File: config.mk
export PLATFORM = ihp-sg13g2
export DESIGN_NAME = count_ctrl
export DESIGN_NICKNAME = d
export VERILOG_FILES = /design/src/rtl/count_ctrl_pkg.sv /design/src/rtl/updown_cnt.sv /design/src/rtl/count_ctrl.sv
export SDC_FILE = /design/constraint.sdc
export NUM_CORES = 1
export LEC_CHECK = 0
export BUFFER_PORTS_ARGS = -buffer_cell sg13g2_buf_2
export CAP_MARGIN = 20
export CORE_AREA = 35 35 98 101
export CTS_BUF_LIST = sg13g2_buf_8
export CTS_CLUSTER_SIZE = 4
export DETAILED_ROUTE_END_ITERATION = 10
export DIE_AREA = 0 0 133 136
export PLACE_DENSITY = 0.62
export SLEW_MARGIN = 20
export SYNTH_ARGS = -nofsm -noshare
export SYNTH_HDL_FRONTEND = slang
export SYNTH_HIERARCHICAL = 1
export SYNTH_SLANG_ARGS = --single-unit
export TNS_END_PERCENT = 20
File: constraint.sdc
create_clock -name clk -period 1.4 [get_ports clk]
set_clock_uncertainty 0.05 [all_clocks]
set_input_delay 0.42 -clock clk [delete_from_list [all_inputs] [get_ports clk]]
set_output_delay 0.42 -clock clk [all_outputs]
set_load 0.01 [all_outputs]
File: src/rtl/count_ctrl_pkg.sv
`default_nettype none
// ============================================================================
//  Module      : count_ctrl_pkg
//  Description : Shared types and constants for the count_ctrl sequencer:
//                FSM state encoding, direction-select codes and a modular
//                distance helper used by the shortest-path direction option.
//  Revision    : 1.0 - initial release
// ============================================================================
package count_ctrl_pkg;

   typedef enum logic [1:0] {
      ST_IDLE = 2'd0,
      ST_RUN  = 2'd1,
      ST_DONE = 2'd2
   } state_t;

   localparam logic DIR_UP   = 1'b0;
   localparam logic DIR_DOWN = 1'b1;

   // Upward distance from from_val to to_val, modulo 2^width.
   function automatic logic [31:0] mod_up_dist(input logic [31:0] from_val,
                                               input logic [31:0] to_val,
                                               input int unsigned width);
      logic [31:0] mask;
      mask = (32'd1 << width) - 32'd1;
      return (to_val - from_val) & mask;
   endfunction

endpackage
`default_nettype wire

File: src/rtl/updown_cnt.sv
`default_nettype none
// ============================================================================
//  Module      : updown_cnt
//  Description : WIDTH-bit modular up/down counter. Steps by one LSB on each
//                enabled edge: up when dir=0, down when dir=1.
//  Revision    : 1.0 - initial release
// ============================================================================
module updown_cnt
   import count_ctrl_pkg::*;
#(
   parameter int WIDTH = 4
) (
   input  logic             clk,
   input  logic             rest,
   input  logic             en,
   input  logic             dir,
   output logic [WIDTH-1:0] q
);

   logic [WIDTH-1:0] r_q;

   // Counter register; wraps naturally modulo 2^WIDTH.
   always_ff @(posedge clk or posedge rest) begin
      if (rest) begin
         r_q <= '0;
      end else if (en) begin
         if (dir == DIR_DOWN) begin
            r_q <= r_q - WIDTH'(1);
         end else begin
            r_q <= r_q + WIDTH'(1);
         end
      end
   end

   assign q = r_q;

endmodule
`default_nettype wire

File: src/rtl/count_ctrl.sv
`default_nettype none
// ============================================================================
//  Module      : count_ctrl
//  Description : Sequencing controller for the up/down counter datapath.
//                Accepts a target over a valid/ready port, selects the count
//                direction, steps the counter once per PRESCALE cycles until
//                it reaches the target, then pulses done for one cycle.
//                Optional macro COUNT_CTRL_WRAP_SHORTEST_EN selects the
//                shortest modular path (ties go up) instead of a plain
//                magnitude compare.
//  Revision    : 1.0 - initial release
// ============================================================================
module count_ctrl
   import count_ctrl_pkg::*;
#(
   parameter int WIDTH    = 4,
   parameter int PRESCALE = 1
) (
   input  logic             clk,
   input  logic             rest,
   input  logic             cmd_valid,
   output logic             cmd_ready,
   input  logic [WIDTH-1:0] cmd_target,
   input  logic             abort,
   output logic [WIDTH-1:0] cnt_q,
   output logic             dir,
   output logic             busy,
   output logic             done
);

   localparam int c_tick_w = (PRESCALE > 1) ? $clog2(PRESCALE) : 1;
   localparam logic [c_tick_w-1:0] c_tick_last = c_tick_w'(PRESCALE - 1);

   state_t              r_state;
   logic [WIDTH-1:0]    r_target;
   logic [c_tick_w-1:0] r_tick;
   logic                r_dir;
   logic                r_busy;
   logic                r_done;
   logic                r_ready;

   logic [WIDTH-1:0]    w_cnt;
   logic [WIDTH-1:0]    w_next;
   logic                w_last_tick;
   logic                w_step;
   logic                w_dir_sel;

   // A step happens on the last prescale tick of RUN unless abort wins.
   assign w_last_tick = (r_tick == c_tick_last);
   assign w_step      = (r_state == ST_RUN) && w_last_tick && !abort;
   assign w_next      = (r_dir == DIR_DOWN) ? (w_cnt - WIDTH'(1)) : (w_cnt + WIDTH'(1));

`ifdef COUNT_CTRL_WRAP_SHORTEST_EN
   logic [31:0] w_up_dist;

   // Up wins when up_dist <= 2^WIDTH - up_dist, i.e. up_dist <= 2^(WIDTH-1).
   assign w_up_dist = mod_up_dist(32'(w_cnt), 32'(cmd_target), WIDTH);
   assign w_dir_sel = (w_up_dist <= (32'd1 << (WIDTH - 1))) ? DIR_UP : DIR_DOWN;
`else
   // Plain unsigned magnitude compare: the run never wraps.
   assign w_dir_sel = (cmd_target > w_cnt) ? DIR_UP : DIR_DOWN;
`endif

   updown_cnt #(
      .WIDTH (WIDTH)
   ) u_cnt (
      .clk  (clk),
      .rest (rest),
      .en   (w_step),
      .dir  (r_dir),
      .q    (w_cnt)
   );

   // Control FSM with registered handshake/status outputs and prescale tick.
   always_ff @(posedge clk or posedge rest) begin
      if (rest) begin
         r_state  <= ST_IDLE;
         r_target <= '0;
         r_tick   <= '0;
         r_dir    <= DIR_UP;
         r_busy   <= 1'b0;
         r_done   <= 1'b0;
         r_ready  <= 1'b1;
      end else begin
         case (r_state)
            ST_IDLE: begin
               r_done <= 1'b0;
               if (cmd_valid) begin
                  r_target <= cmd_target;
                  r_tick   <= '0;
                  r_ready  <= 1'b0;
                  if (cmd_target == w_cnt) begin
                     // Nothing to count: dir is left as it was.
                     r_state <= ST_DONE;
                     r_done  <= 1'b1;
                  end else begin
                     r_state <= ST_RUN;
                     r_busy  <= 1'b1;
                     r_dir   <= w_dir_sel;
                  end
               end
            end
            ST_RUN: begin
               if (abort) begin
                  r_state <= ST_IDLE;
                  r_busy  <= 1'b0;
                  r_ready <= 1'b1;
                  r_tick  <= '0;
               end else if (w_last_tick) begin
                  r_tick <= '0;
                  if (w_next == r_target) begin
                     r_state <= ST_DONE;
                     r_busy  <= 1'b0;
                     r_done  <= 1'b1;
                  end
               end else begin
                  r_tick <= r_tick + c_tick_w'(1);
               end
            end
            ST_DONE: begin
               r_state <= ST_IDLE;
               r_done  <= 1'b0;
               r_ready <= 1'b1;
            end
            default: begin
               r_state <= ST_IDLE;
               r_busy  <= 1'b0;
               r_done  <= 1'b0;
               r_ready <= 1'b1;
            end
         endcase
      end
   end

   assign cmd_ready = r_ready;
   assign cnt_q     = w_cnt;
   assign dir       = r_dir;
   assign busy      = r_busy;
   assign done      = r_done;

endmodule
`default_nettype wire

# ---- After elaboration in Yosys (flattened, before gate mapping)
# Index checks and enable logic that the tools add are counted.
dict set report word_totals {
  latch_bits 0
  rom_bits 0
  output_inout_bits 8
  ff_bits 15
  ram_bits 0
  in_bits 8
  memories 0
  wordCells 65
}
dict set report classes {
  bitwise 3
  eq_ne 12
  mul 0
  n_reduce_logical 12
  n_addsub 3
  div_mod_pow 0
  muxes 26
  n_shift 0
  n_lt_le_gt_ge 1
}
# operator count
set ops {}
lappend ops {{1-bit 2-to-1 mux} 15}
lappend ops {{2-bit 2-to-1 mux} 5}
lappend ops {{2-bit != test (second input constant)} 5}
lappend ops {{3-bit AND reduction} 3}
lappend ops {{4-bit == test} 2}
lappend ops {{1-bit case mux with 2 select lines} 3}
lappend ops {{2-bit AND reduction} 3}
lappend ops {{5-bit AND reduction} 1}
lappend ops {{4-bit by 1-bit adder with 4-bit output (second input constant)} 1}
lappend ops {{4-bit > comparator} 1}
lappend ops {{4-bit 2-to-1 mux} 1}
lappend ops {{2-bit case mux with 2 select lines} 1}
lappend ops {{4-bit by 1-bit subtractor with 4-bit output (second input constant)} 1}
lappend ops {{3-bit by 2-bit != test with 1-bit output (second input constant)} 1}
lappend ops {{3-bit != test (second input constant)} 1}
lappend ops {{1-bit inverter} 3}
lappend ops {{1-bit case mux with 3 select lines} 1}
lappend ops {{2-bit by 1-bit == test with 1-bit output (second input constant)} 1}
lappend ops {{2-bit == test (second input constant)} 1}
lappend ops {{1-bit logical AND} 2}
lappend ops {{2-bit logical NOT} 1}
lappend ops {{2-bit by 1-bit != test with 1-bit output (second input constant)} 1}
lappend ops {{2-bit nonzero test} 1}
lappend ops {{1-bit adder (second input constant)} 1}
lappend ops {{1-bit logical NOT} 1}

# ---- Depth between registers and ports, before layout
# Gate-level depths: netlist of the first run.
dict set report depth {
  word_depth 7
  ltp_mapped 5
  ltp_nobuf 5
}

# ---- Modules after synthesis
# Netlist of the first run, hierarchy kept.
# module area_each_um2 cells_per_inst instances seq_area_each_um2
set modules_own_cells {}
lappend modules_own_cells {count_ctrl 1121.2 67 1 489.9}
lappend modules_own_cells {updown_cnt 355.6 18 1 196.0}

# ---- Worst setup path after synthesis of the first run
# No wires, ideal clock.
dict set report synth_path {
  path_type {register to register}
  from {register u_cnt.r_q[1] (netlist: u_cnt/q[1])}
  to {register r_done (netlist: done)}
  required_ns 1.231
  stages_incl_launch_ff 6
  synth_period_minus_slack_ns 1.122
  path_slack_ns 0.278
  path_buffers 0
  t_arrival_ns 0.953
  setup_time_ns 0.119
  cell_sequence {dfrbpq_1 -> xnor2_1 -> xnor2_1 -> mux2_1 -> nor3_2 -> a21o_1}
}
dict set report synth_via {
  elab_chain_cells 5
  word_cells_on_any_way 10
  cone_classes {add/sub: 2; eq/ne: 3; mux: 4; reduce/logical: 1}
}
# item line_no
set synth_rtl {}
lappend synth_rtl {{start: declaration} updown_cnt.sv:20} ;# logic [WIDTH-1:0] r_q;
lappend synth_rtl {{start signal: assignment} updown_cnt.sv:28} ;# r_q <= r_q - WIDTH'(1);
lappend synth_rtl {{start signal: assignment} updown_cnt.sv:30} ;# r_q <= r_q + WIDTH'(1);
lappend synth_rtl {{4-bit by 1-bit adder with 4-bit output / 4-bit by 1-bit subtractor with 4-bit output (equally long branches)} count_ctrl.sv:51} ;# assign w_next = (r_dir == DIR_DOWN) ? (w_cnt - WIDTH'(1)) : (w_cnt + WIDTH'(1));
lappend synth_rtl {{4-bit 2-to-1 mux} count_ctrl.sv:51}
lappend synth_rtl {{4-bit == test} count_ctrl.sv:111} ;# if (w_next == r_target) begin
lappend synth_rtl {{2-bit by 1-bit != test with 1-bit output (no source line)} n/a}
lappend synth_rtl {{3-bit AND reduction (no source line)} n/a}
lappend synth_rtl {{end signal: assignment} count_ctrl.sv:114} ;# r_done <= 1'b1;
lappend synth_rtl {{end signal: assignment} count_ctrl.sv:122} ;# r_done <= 1'b0;
lappend synth_rtl {{end signal: assignment} count_ctrl.sv:128} ;# r_done <= 1'b0;
lappend synth_rtl {{end: declaration} count_ctrl.sv:39} ;# logic r_done;
# Several ways; a longest one is shown, not always the timed one.
# A chain may end at the register's enable or synchronous reset.

# ---- Worst setup path after layout of the first run
dict set report layout_path {
  from {register u_cnt.r_q[1] (netlist: u_cnt/q[1])}
  to {register r_state[1]}
}
dict set report layout_via {
  elab_chain_cells 5
  word_cells_on_any_way 10
  cone_classes {add/sub: 2; eq/ne: 3; mux: 4; reduce/logical: 1}
}
# item line_no
set layout_rtl {}
lappend layout_rtl {{4-bit by 1-bit adder with 4-bit output / 4-bit by 1-bit subtractor with 4-bit output (equally long branches)} count_ctrl.sv:51}
lappend layout_rtl {{4-bit 2-to-1 mux} count_ctrl.sv:51}
lappend layout_rtl {{4-bit == test} count_ctrl.sv:111}
lappend layout_rtl {{3-bit by 2-bit != test with 1-bit output (no source line)} n/a}
lappend layout_rtl {{3-bit AND reduction (no source line)} n/a}
lappend layout_rtl {{end signal: assignment} count_ctrl.sv:112} ;# r_state <= ST_DONE;
lappend layout_rtl {{end signal: assignment} count_ctrl.sv:121} ;# r_state <= ST_IDLE;
lappend layout_rtl {{end signal: assignment} count_ctrl.sv:126} ;# r_state <= ST_IDLE;
lappend layout_rtl {{end: declaration} count_ctrl.sv:34} ;# state_t r_state;
# Several ways; a longest one is shown, not always the timed one. The select of a mux whose other input is x is not followed.

==> results.ini, run 1 <==
[status]
status = finished, final reports clean

[worst_setup_path]
regToRegStartpoint = u_cnt/q[1]
arrival_ns = 1.13
worst_ep_required_time_ns = 1.36
cp-start-kind = flip-flop
critPathKind = flip-flop to flip-flop
cp-end-kind = flip-flop
cp_max_fo = 7
worst_r2r_endpoint = r_state[1]
ff2ff_path_depth = 5
r2r_slack_ns = 0.23

[logic_synthesis]
yosys.area.top_type = dfrbpq_1
synth.top_cell.area_share_pct = 46.4
syn_area_mm2 = 0.00148
synth-warning-count = 4
avgSynthCellArea_um2 = 17.4
netlist-cell-type-count = 18
synth_area_leaders = dfrbpq_1, xnor2_1, mux2_1, nand2b_1, o21ai_1
syn_inst = 85
ys_seq_area_share_pct = 46.4
ys_seq_elements = 14
synth_nets = 93

[timing]
period_needed_ns = 1.17
setup_ws_ns = 0.228
slew_violations = 0
fmax_ghz = 0.853
tightest_slew_ns = 0.224
setup_viol = 0
grt_setup_unrepaired = no
tns_ns = 0
slew-limit-headroom_pct = 91.1
drv_fanout = 0
hold_viol_final = 0
fin_crit_sh_pct = 83.7

[power_and_ir_drop]
p_per_area_mw_per_mm2 = 1130
comb_power_share_pct = 39.8
leakage_nw = 138
p_int_mw = 1.39
p_clk_share_pct = 12.6
irDropWorstVdd_mv = 4.16
switching_share_pct = 28.9
power_frac_seq_pct = 47.6
switchingPower_mw = 0.564

[finish]
final.fill_count = 234
design_area_mm2 = 0.00173
nNetsFinal = 119
diodes = 0
syn_to_final_growth_pct = 17.0
stdcell_count = 109
drive_above_1_share_pct = 20.2

[worst_hold_path]
worstHoldStart = busy
holdPathEnd = busy
hp-class = flip-flop to flip-flop
holdPathStages = 2

[place]
placedInstanceArea_mm2 = 0.00166
dp_hpwl_mm = 2.21
place_congestion = 0.466
place_worst_setup_slack_ns = 0.167
io_buffers = 15
dp.cells = 106

[clock_network]
clock_sinks = 14
cts_tree = built
clk_pin_slew_ns = 0.03
hold_buffers = 0
cts_setup_buffers = 0
cts_resized = 0
clockBufferDepth = 2
ctsRootBufferMaster = buf_8
cts_buffers = 3
insertion_delay_ns = 0.13
htreeDepth = 1

[global_route]
antenna_found_initial = 0
grt_pass1_vias = 686
grt-ovfl-total = 0
grt_max_degree = 9
grt_util_all_layers_pct = 2.15
grt_pass1_wl_mm = 4.27

[drt]
routed_via_density = 5.90
route.detailed.drc = 0
routed_wl_mm = 2.77
post_drt_wl_per_cell_um = 25.4
num_vias = 643
drtAntennaViolNets = 0
drt_iter0_drc = 21
first_pass_iters = 3

[floorplanning]
io_pins = 16
core-area_mm2 = 0.00380
die_x_um = 133
dieArea_mm2 = 0.0181
die_y_um = 136
tapcell.inserted = 0
rows = 16
start_util_pct = 38.8

[flow_run]
drv_cap = 0

-- worst max-delay path by stage --
stage | start | to | slack [ns] | cells past startpoint
floorplan | u_cnt/q[1] | done | 0.28 | 5
global placement | cmd_target[3] | done | 0.18 | 6
detailed placement | cmd_target[3] | done | 0.17 | 6
CTS | u_cnt/q[1] | r_state[1] | 0.22 | 5
global route | u_cnt/q[1] | r_state[1] | 0.16 | 5
finish | u_cnt/q[1] | r_state[1] | 0.23 | 5
-- kinds of logic (layout without fill, tap and decap cells) --
logic type / Yosys count / count (layout) / share of synthesized area (%)
muxes: 8 / 8 / 9.83
and+or+nand+nor: 26 / 26 / 16.6
buffers and inverters: 8 / 32 / 2.95
DFF: 14 / 14 / 46.4
xor gates and xnor gates: 14 / 14 / 13.8
AOI/OAI and AO/OA: 15 / 15 / 10.4
-- state kept, by name, indices dropped and copies added (netlist names) --
name,cells
busy,1
cmd_ready,1
dir,1
done,1
r_state,2
r_target,4
u_cnt/q,4
-- final cells by class --
cell class	count	area (um^2)	share of cell area [%]
clock buffers	3	70.8	4.10
multi-input cells	63	748	43.3
repair buffers	21	180	10.4
inverters	8	43.5	2.52
flip-flops and latches	14	686	39.7
-- metrics by stage --
stage / util (%) / total power [mW] / hold WS (ns)
floorplan: - / 1.48 / 0.226
global placement: 43.6 / 1.70 / 0.248
detailed placement: 43.6 / 1.72 / 0.256
CTS: 45.4 / 1.98 / 0.265
global route: 45.4 / 2.08 / 0.284
finish: 45.4 / 1.95 / 0.266
-- worst max-delay path, stage by stage, from the launching register on --
cell	delay, ns
dfrbpq_1	0.26
xnor2_1	0.13
xnor2_1	0.11
mux2_1	0.19
nor3_2	0.16
a21o_1	0.15
-- layout by cell type (no fill, tap or decap) --
cell      instances
buf_2            15
dfrbpq_1         14
xnor2_1          12
inv_1             8
mux2_1            8
nand2b_1          6
o21ai_1           6
buf_1             6
nor2_1            5
nor2b_1           4
a22oi_1           4
nand2_1           3
a21o_1            3
buf_8             3
and2_1            2
xor2_1            2
nor3_2            2
a21oi_1           2
nor2b_2           2
nor3_1            1
nand4_1           1
-- power groups by stage --
stage | sequential, mW | clock [mW] | combinational, mW
global placement | 0.934 | 0 | 0.769
detailed placement | 0.941 | 0 | 0.781
CTS | 0.934 | 0.255 | 0.789
global route | 0.954 | 0.267 | 0.858
finish | 0.928 | 0.246 | 0.775
floorplan | 0.953 | 0 | 0.525
-- routing by layer --
layer	wire, um	GRT usage [%]	part of all wire [%]
Metal5	0	0	0
Metal4	48	0	1.7
Metal3	1150	3.19	42
Metal2	1570	5.70	57
-- synth_stat cells (all sizes together) --
cell type   n
xnor2      12
nor3        3
nand2       3
nand2b      6
nand4       1
a22oi       4
dfrbpq     14
a21oi       2
nor2        5
xor2        2
and2        2
o21ai       6
inv         8
nor2b       6
a21o        3
mux2        8
No activity file was read; power rests on OpenSTA's default activity.
==> run 2, diff against run 1 <==
--- a/config.mk
+++ b/config.mk
@@ -12,7 +12,7 @@
 export CTS_CLUSTER_SIZE = 4
 export DETAILED_ROUTE_END_ITERATION = 10
 export DIE_AREA = 0 0 133 136
-export PLACE_DENSITY = 0.62
+export PLACE_DENSITY = 0.64
 export SLEW_MARGIN = 20
 export SYNTH_ARGS = -nofsm -noshare
 export SYNTH_HDL_FRONTEND = slang
==> constraint.sdc (replaced) <==
create_clock -name clk -period 0.98 [get_ports clk]
set_clock_uncertainty 0.05 [all_clocks]
set_input_delay 0.294 -clock clk [delete_from_list [all_inputs] [get_ports clk]]
set_output_delay 0.294 -clock clk [all_outputs]
set_load 0.01 [all_outputs]
==> results.ini, run 2 (same netlist as run 1, synthesis figures left out) <==
[timing]
grt_setup_unrepaired = yes
hold_viol_final = 0
setup_viol = 5
period_needed_ns = 1.05
drv_fanout = 0
slew-limit-headroom_pct = 93.5
fin_crit_sh_pct = 107
fmax_ghz = 0.954
tns_ns = -0.208
slew_violations = 0
setup_ws_ns = -0.0681
tightest_slew_ns = 0.163

[worst_setup_path]
cp-end-kind = flip-flop
cp-start-kind = flip-flop
critPathKind = flip-flop to flip-flop
crit_top_cell = xnor2_1
worst_ep_required_time_ns = 0.94
critPathSlowestCell = dfrbpq_2
arrival_ns = 1.01
cp_max_fo = 4
crit_buf_inv = 0
cpLargestDelayFamily = XOR/XNOR gates
critPathMaxStageDelay_ns = 0.20
path_cells = xnor2_1 > xnor2_1 > mux2_1 > nor3_2 > a21o_1

[floorplanning]
die_x_um = 133
die_y_um = 136
tapcell.inserted = 0
start_util_pct = 38.8
core-area_mm2 = 0.00380
dieArea_mm2 = 0.0181
io_pins = 16
rows = 16

[clock_network]
hold_buffers = 0
cts_buffers = 3
insertion_delay_ns = 0.13
clock_sinks = 14
clockBufferDepth = 2
ctsRootBufferMaster = buf_8
cts_tree = built
htreeDepth = 1
clk_pin_slew_ns = 0.03

[drt]
routed_wl_mm = 2.88
drtAntennaViolNets = 0
drt_iter0_drc = 27
first_pass_iters = 4
route.detailed.drc = 0
num_vias = 662
routed_via_density = 5.25
post_drt_wl_per_cell_um = 22.8

[global_route]
grt_max_degree = 9
grt_pass1_vias = 713
antenna_found_initial = 0
grt_util_all_layers_pct = 2.28
grt-ovfl-total = 0
grt_pass1_wl_mm = 4.59

[status]
status = complete, but fails checks
violations = negative setup slack

[power_and_ir_drop]
leakage_nw = 130
irDropWorstVdd_mv = 10.4
p_per_area_mw_per_mm2 = 1560
p_total_mw = 2.92

[place]
io_buffers = 15
placedInstanceArea_mm2 = 0.00176
place_worst_setup_slack_ns = -0.136
place_congestion = 0.464
dp_hpwl_mm = 2.39

[finish]
design_area_mm2 = 0.00187
nNetsFinal = 135
syn_to_final_growth_pct = 26.4
final_common_cell = buf_2
drive_above_1_share_pct = 25.4
mostFrequentLayoutCells = buf_2, buf_1, xnor2_1
final.fill_count = 234
diodes = 0

[worst_hold_path]
hp-class = flip-flop to flip-flop

[flow_run]
drv_cap = 0

run 2: cell count changes in the layout (fill, tap and decap cells not counted):
cell      previous run  this run
buf_1                6        16
buf_2               15        21
dfrbpq_1            14        10
dfrbpq_2             0         4
inv_1                8         9
run 2: power breakdown:
part / internal [mW] / switching (mW) / total [mW]
registers: 1.16 / 0.154 / 1.32
logic: 0.688 / 0.544 / 1.23
clock network: 0.229 / 0.137 / 0.366
run 2: path summary, 6_finish.rpt:
check / depth (start not counted) / slack (ns) / end / start
setup / recovery: 5 / -0.07 / r_state[1] / u_cnt/q[1]
hold / removal: 1 / 0.26 / cmd_ready / r_state[1]
setup reg to reg: 5 / -0.07 / r_state[1] / u_cnt/q[1]
hold reg to reg: 1 / 0.26 / cmd_ready / r_state[1]
max in group asynchronous: 3 / 0.31 / dir / rest
min in group asynchronous: 2 / 0.37 / r_target[2] / rest
run 2: layout make-up:
type | instances | area, um^2 | share of cell area [%]
flip-flops and latches | 14 | 693 | 37.1
clock buffers | 3 | 70.8 | 3.79
repair buffers | 37 | 307 | 16.4
inverters | 8 | 43.5 | 2.33
multi-input cells | 63 | 748 | 40.0
clock inverters | 1 | 5.44 | 0.292
run 2: stage by stage:
stage / std cells / hold WS (ns) / utilization [%]
after global routing: 126 / 0.276 / 49.1
after CTS: 123 / 0.259 / 48.3
final: 126 / 0.258 / 49.1
after floorplan: 85 / 0.226 / -
after global placement: 119 / 0.245 / 46.2
after detailed placement: 119 / 0.251 / 46.2
run 2: worst register-to-register path, stage delays in order (launching register included):
cell and delay, ns:
dfrbpq_2 0.20, xnor2_1 0.10, xnor2_1 0.11, mux2_1 0.19, nor3_2 0.15, a21o_1 0.14
run 2: repair_timing:
| item | 4_1_cts | 5_1_grt |
|---|---|---|
| setup buffers | 0 | 3 |
| endpoints found under the setup margin | 7 | 10 |
| pin swaps | 2 | 4 |
| resized for setup | 1 | 4 |
run 2: layer usage:
| layer | wire, um | up-vias | track usage (%) | part of all wire, % |
|---|---|---|---|---|
| Metal4 | 8 | 0 | 0 | 0.28 |
| Metal2 | 1780 | 281 | 6.34 | 62 |
| Metal3 | 1090 | 4 | 3.17 | 38 |
| Metal1 | - | 377 | - | - |
| Metal5 | 0 | - | 0 | 0 |
==> run 3, diff against run 2 <==
--- a/config.mk
+++ b/config.mk
@@ -13,6 +13,7 @@
 export DETAILED_ROUTE_END_ITERATION = 10
 export DIE_AREA = 0 0 133 136
 export PLACE_DENSITY = 0.64
+export SKIP_CTS_REPAIR_TIMING = 1
 export SLEW_MARGIN = 20
 export SYNTH_ARGS = -nofsm -noshare
 export SYNTH_HDL_FRONTEND = slang
==> results.ini, run 3 (same netlist as run 1, synthesis figures left out) <==
[worst_setup_path]
critPathMaxStageDelay_ns = 0.20
cp_max_fo = 4
cp-start-kind = flip-flop
crit_top_cell = xnor2_1
cp-end-kind = flip-flop
critPathKind = flip-flop to flip-flop
arrival_ns = 1.01
critPathSlowestCell = dfrbpq_2
worst_ep_required_time_ns = 0.94
path_cells = xnor2_1 > xnor2_1 > mux2_1 > nor3_2 > a21o_1
r2r_slack_ns = -0.07

[floorplanning]
io_pins = 16
start_util_pct = 38.8
die_y_um = 136
core-area_mm2 = 0.00380
tapcell.inserted = 0
rows = 16
dieArea_mm2 = 0.0181
die_x_um = 133

[drt]
first_pass_iters = 4
route.detailed.drc = 0
drtAntennaViolNets = 0
post_drt_wl_per_cell_um = 22.8
num_vias = 662
routed_wl_mm = 2.88
drt_iter0_drc = 23
routed_via_density = 5.25

[global_route]
grt-ovfl-total = 0
grt_max_degree = 9
antenna_found_initial = 0
grt_pass1_wl_mm = 4.59
grt_util_all_layers_pct = 2.28
grt_pass1_vias = 713

[place]
place_congestion = 0.464
placedInstanceArea_mm2 = 0.00176
dp_hpwl_mm = 2.39
io_buffers = 15

[status]
status = complete, but fails checks
violations = negative setup slack

[timing]
holdWs_ns = 0.256
hold_viol_final = 0
tightest_slew_ns = 0.163
fmax_ghz = 0.955
period_needed_ns = 1.05
setup_viol = 5
slew-limit-headroom_pct = 93.5
slew_violations = 0
setup_ws_ns = -0.0666
fin_crit_sh_pct = 107
drv_fanout = 0
grt_setup_unrepaired = yes

[worst_hold_path]
hp-class = flip-flop to flip-flop

[finish]
mostFrequentLayoutCells = buf_2, buf_1, xnor2_1
final_common_cell = buf_2
drive_above_1_share_pct = 24.6
syn_to_final_growth_pct = 26.3
nNetsFinal = 135
design_area_mm2 = 0.00187
diodes = 0

[clock_network]
ctsRootBufferMaster = buf_8
cts_buffers = 3
clk_pin_slew_ns = 0.03
insertion_delay_ns = 0.13
clockBufferDepth = 2
cts_tree = built
clock_sinks = 14
htreeDepth = 1

[power_and_ir_drop]
p_per_area_mw_per_mm2 = 1560
leakage_nw = 130
irDropWorstVdd_mv = 10.4
p_total_mw = 2.91

[flow_run]
drv_cap = 0

==> run 3: cell types whose count changed in the layout (fill, tap and decap cells not counted) <==
cell,delta
buf_2,-1
buf_1,+1
==> run 3: final cells by class <==
cell class | count | area, um^2
clock buffers | 3 | 70.8
clock inverters | 1 | 5.44
fillers | 235 | 1940
inverters | 8 | 43.5
multi-input cells | 63 | 748
flip-flops and latches | 14 | 693
repair buffers | 37 | 305
==> run 3: report_power, final <==
group	switching [mW]	internal, mW	total [mW]
clock	0.137	0.229	0.366
sequential	0.153	1.16	1.32
combinational	0.544	0.684	1.23
==> run 3: metrics by stage <==
step           worst slack, ns  utilization (%)  TNS [ns]  std cells
2_1_floorplan          -0.0619                -    -0.152         85
3_3_place_gp           -0.0851             46.2    -0.370        119
3_5_place_dp            -0.136             46.2    -0.684        119
4_1_cts                -0.0924             48.2    -0.383        123
5_1_grt                 -0.151             49.0    -0.675        126
6_report               -0.0666             49.0    -0.194        126
==> run 3: final timing paths <==
kind	startpoint	depth (start not counted)	to
min reg2reg	r_state[1]	1	cmd_ready
max reg2reg	u_cnt/q[1]	5	r_state[1]
min	r_state[1]	1	cmd_ready
max	u_cnt/q[1]	5	r_state[1]
min in group asynchronous	rest	2	r_target[2]
max in group asynchronous	rest	3	dir
==> run 3: critical path, delay by kind of cell, from the launching register on <==
kind / cells / cell delay [ns]
compound gates: 1 / 0.14
xor+xnor: 2 / 0.21
flops: 1 / 0.20
mux: 1 / 0.19
simple gates: 1 / 0.15
==> run 3: layer usage <==
metal | vias up | global-route usage, % | wire [um]
Metal1 | 378 | - | -
Metal2 | 278 | 6.34 | 1780
Metal3 | 6 | 3.17 | 1080
Metal4 | 0 | 0 | 15
Metal5 | - | 0 | 0
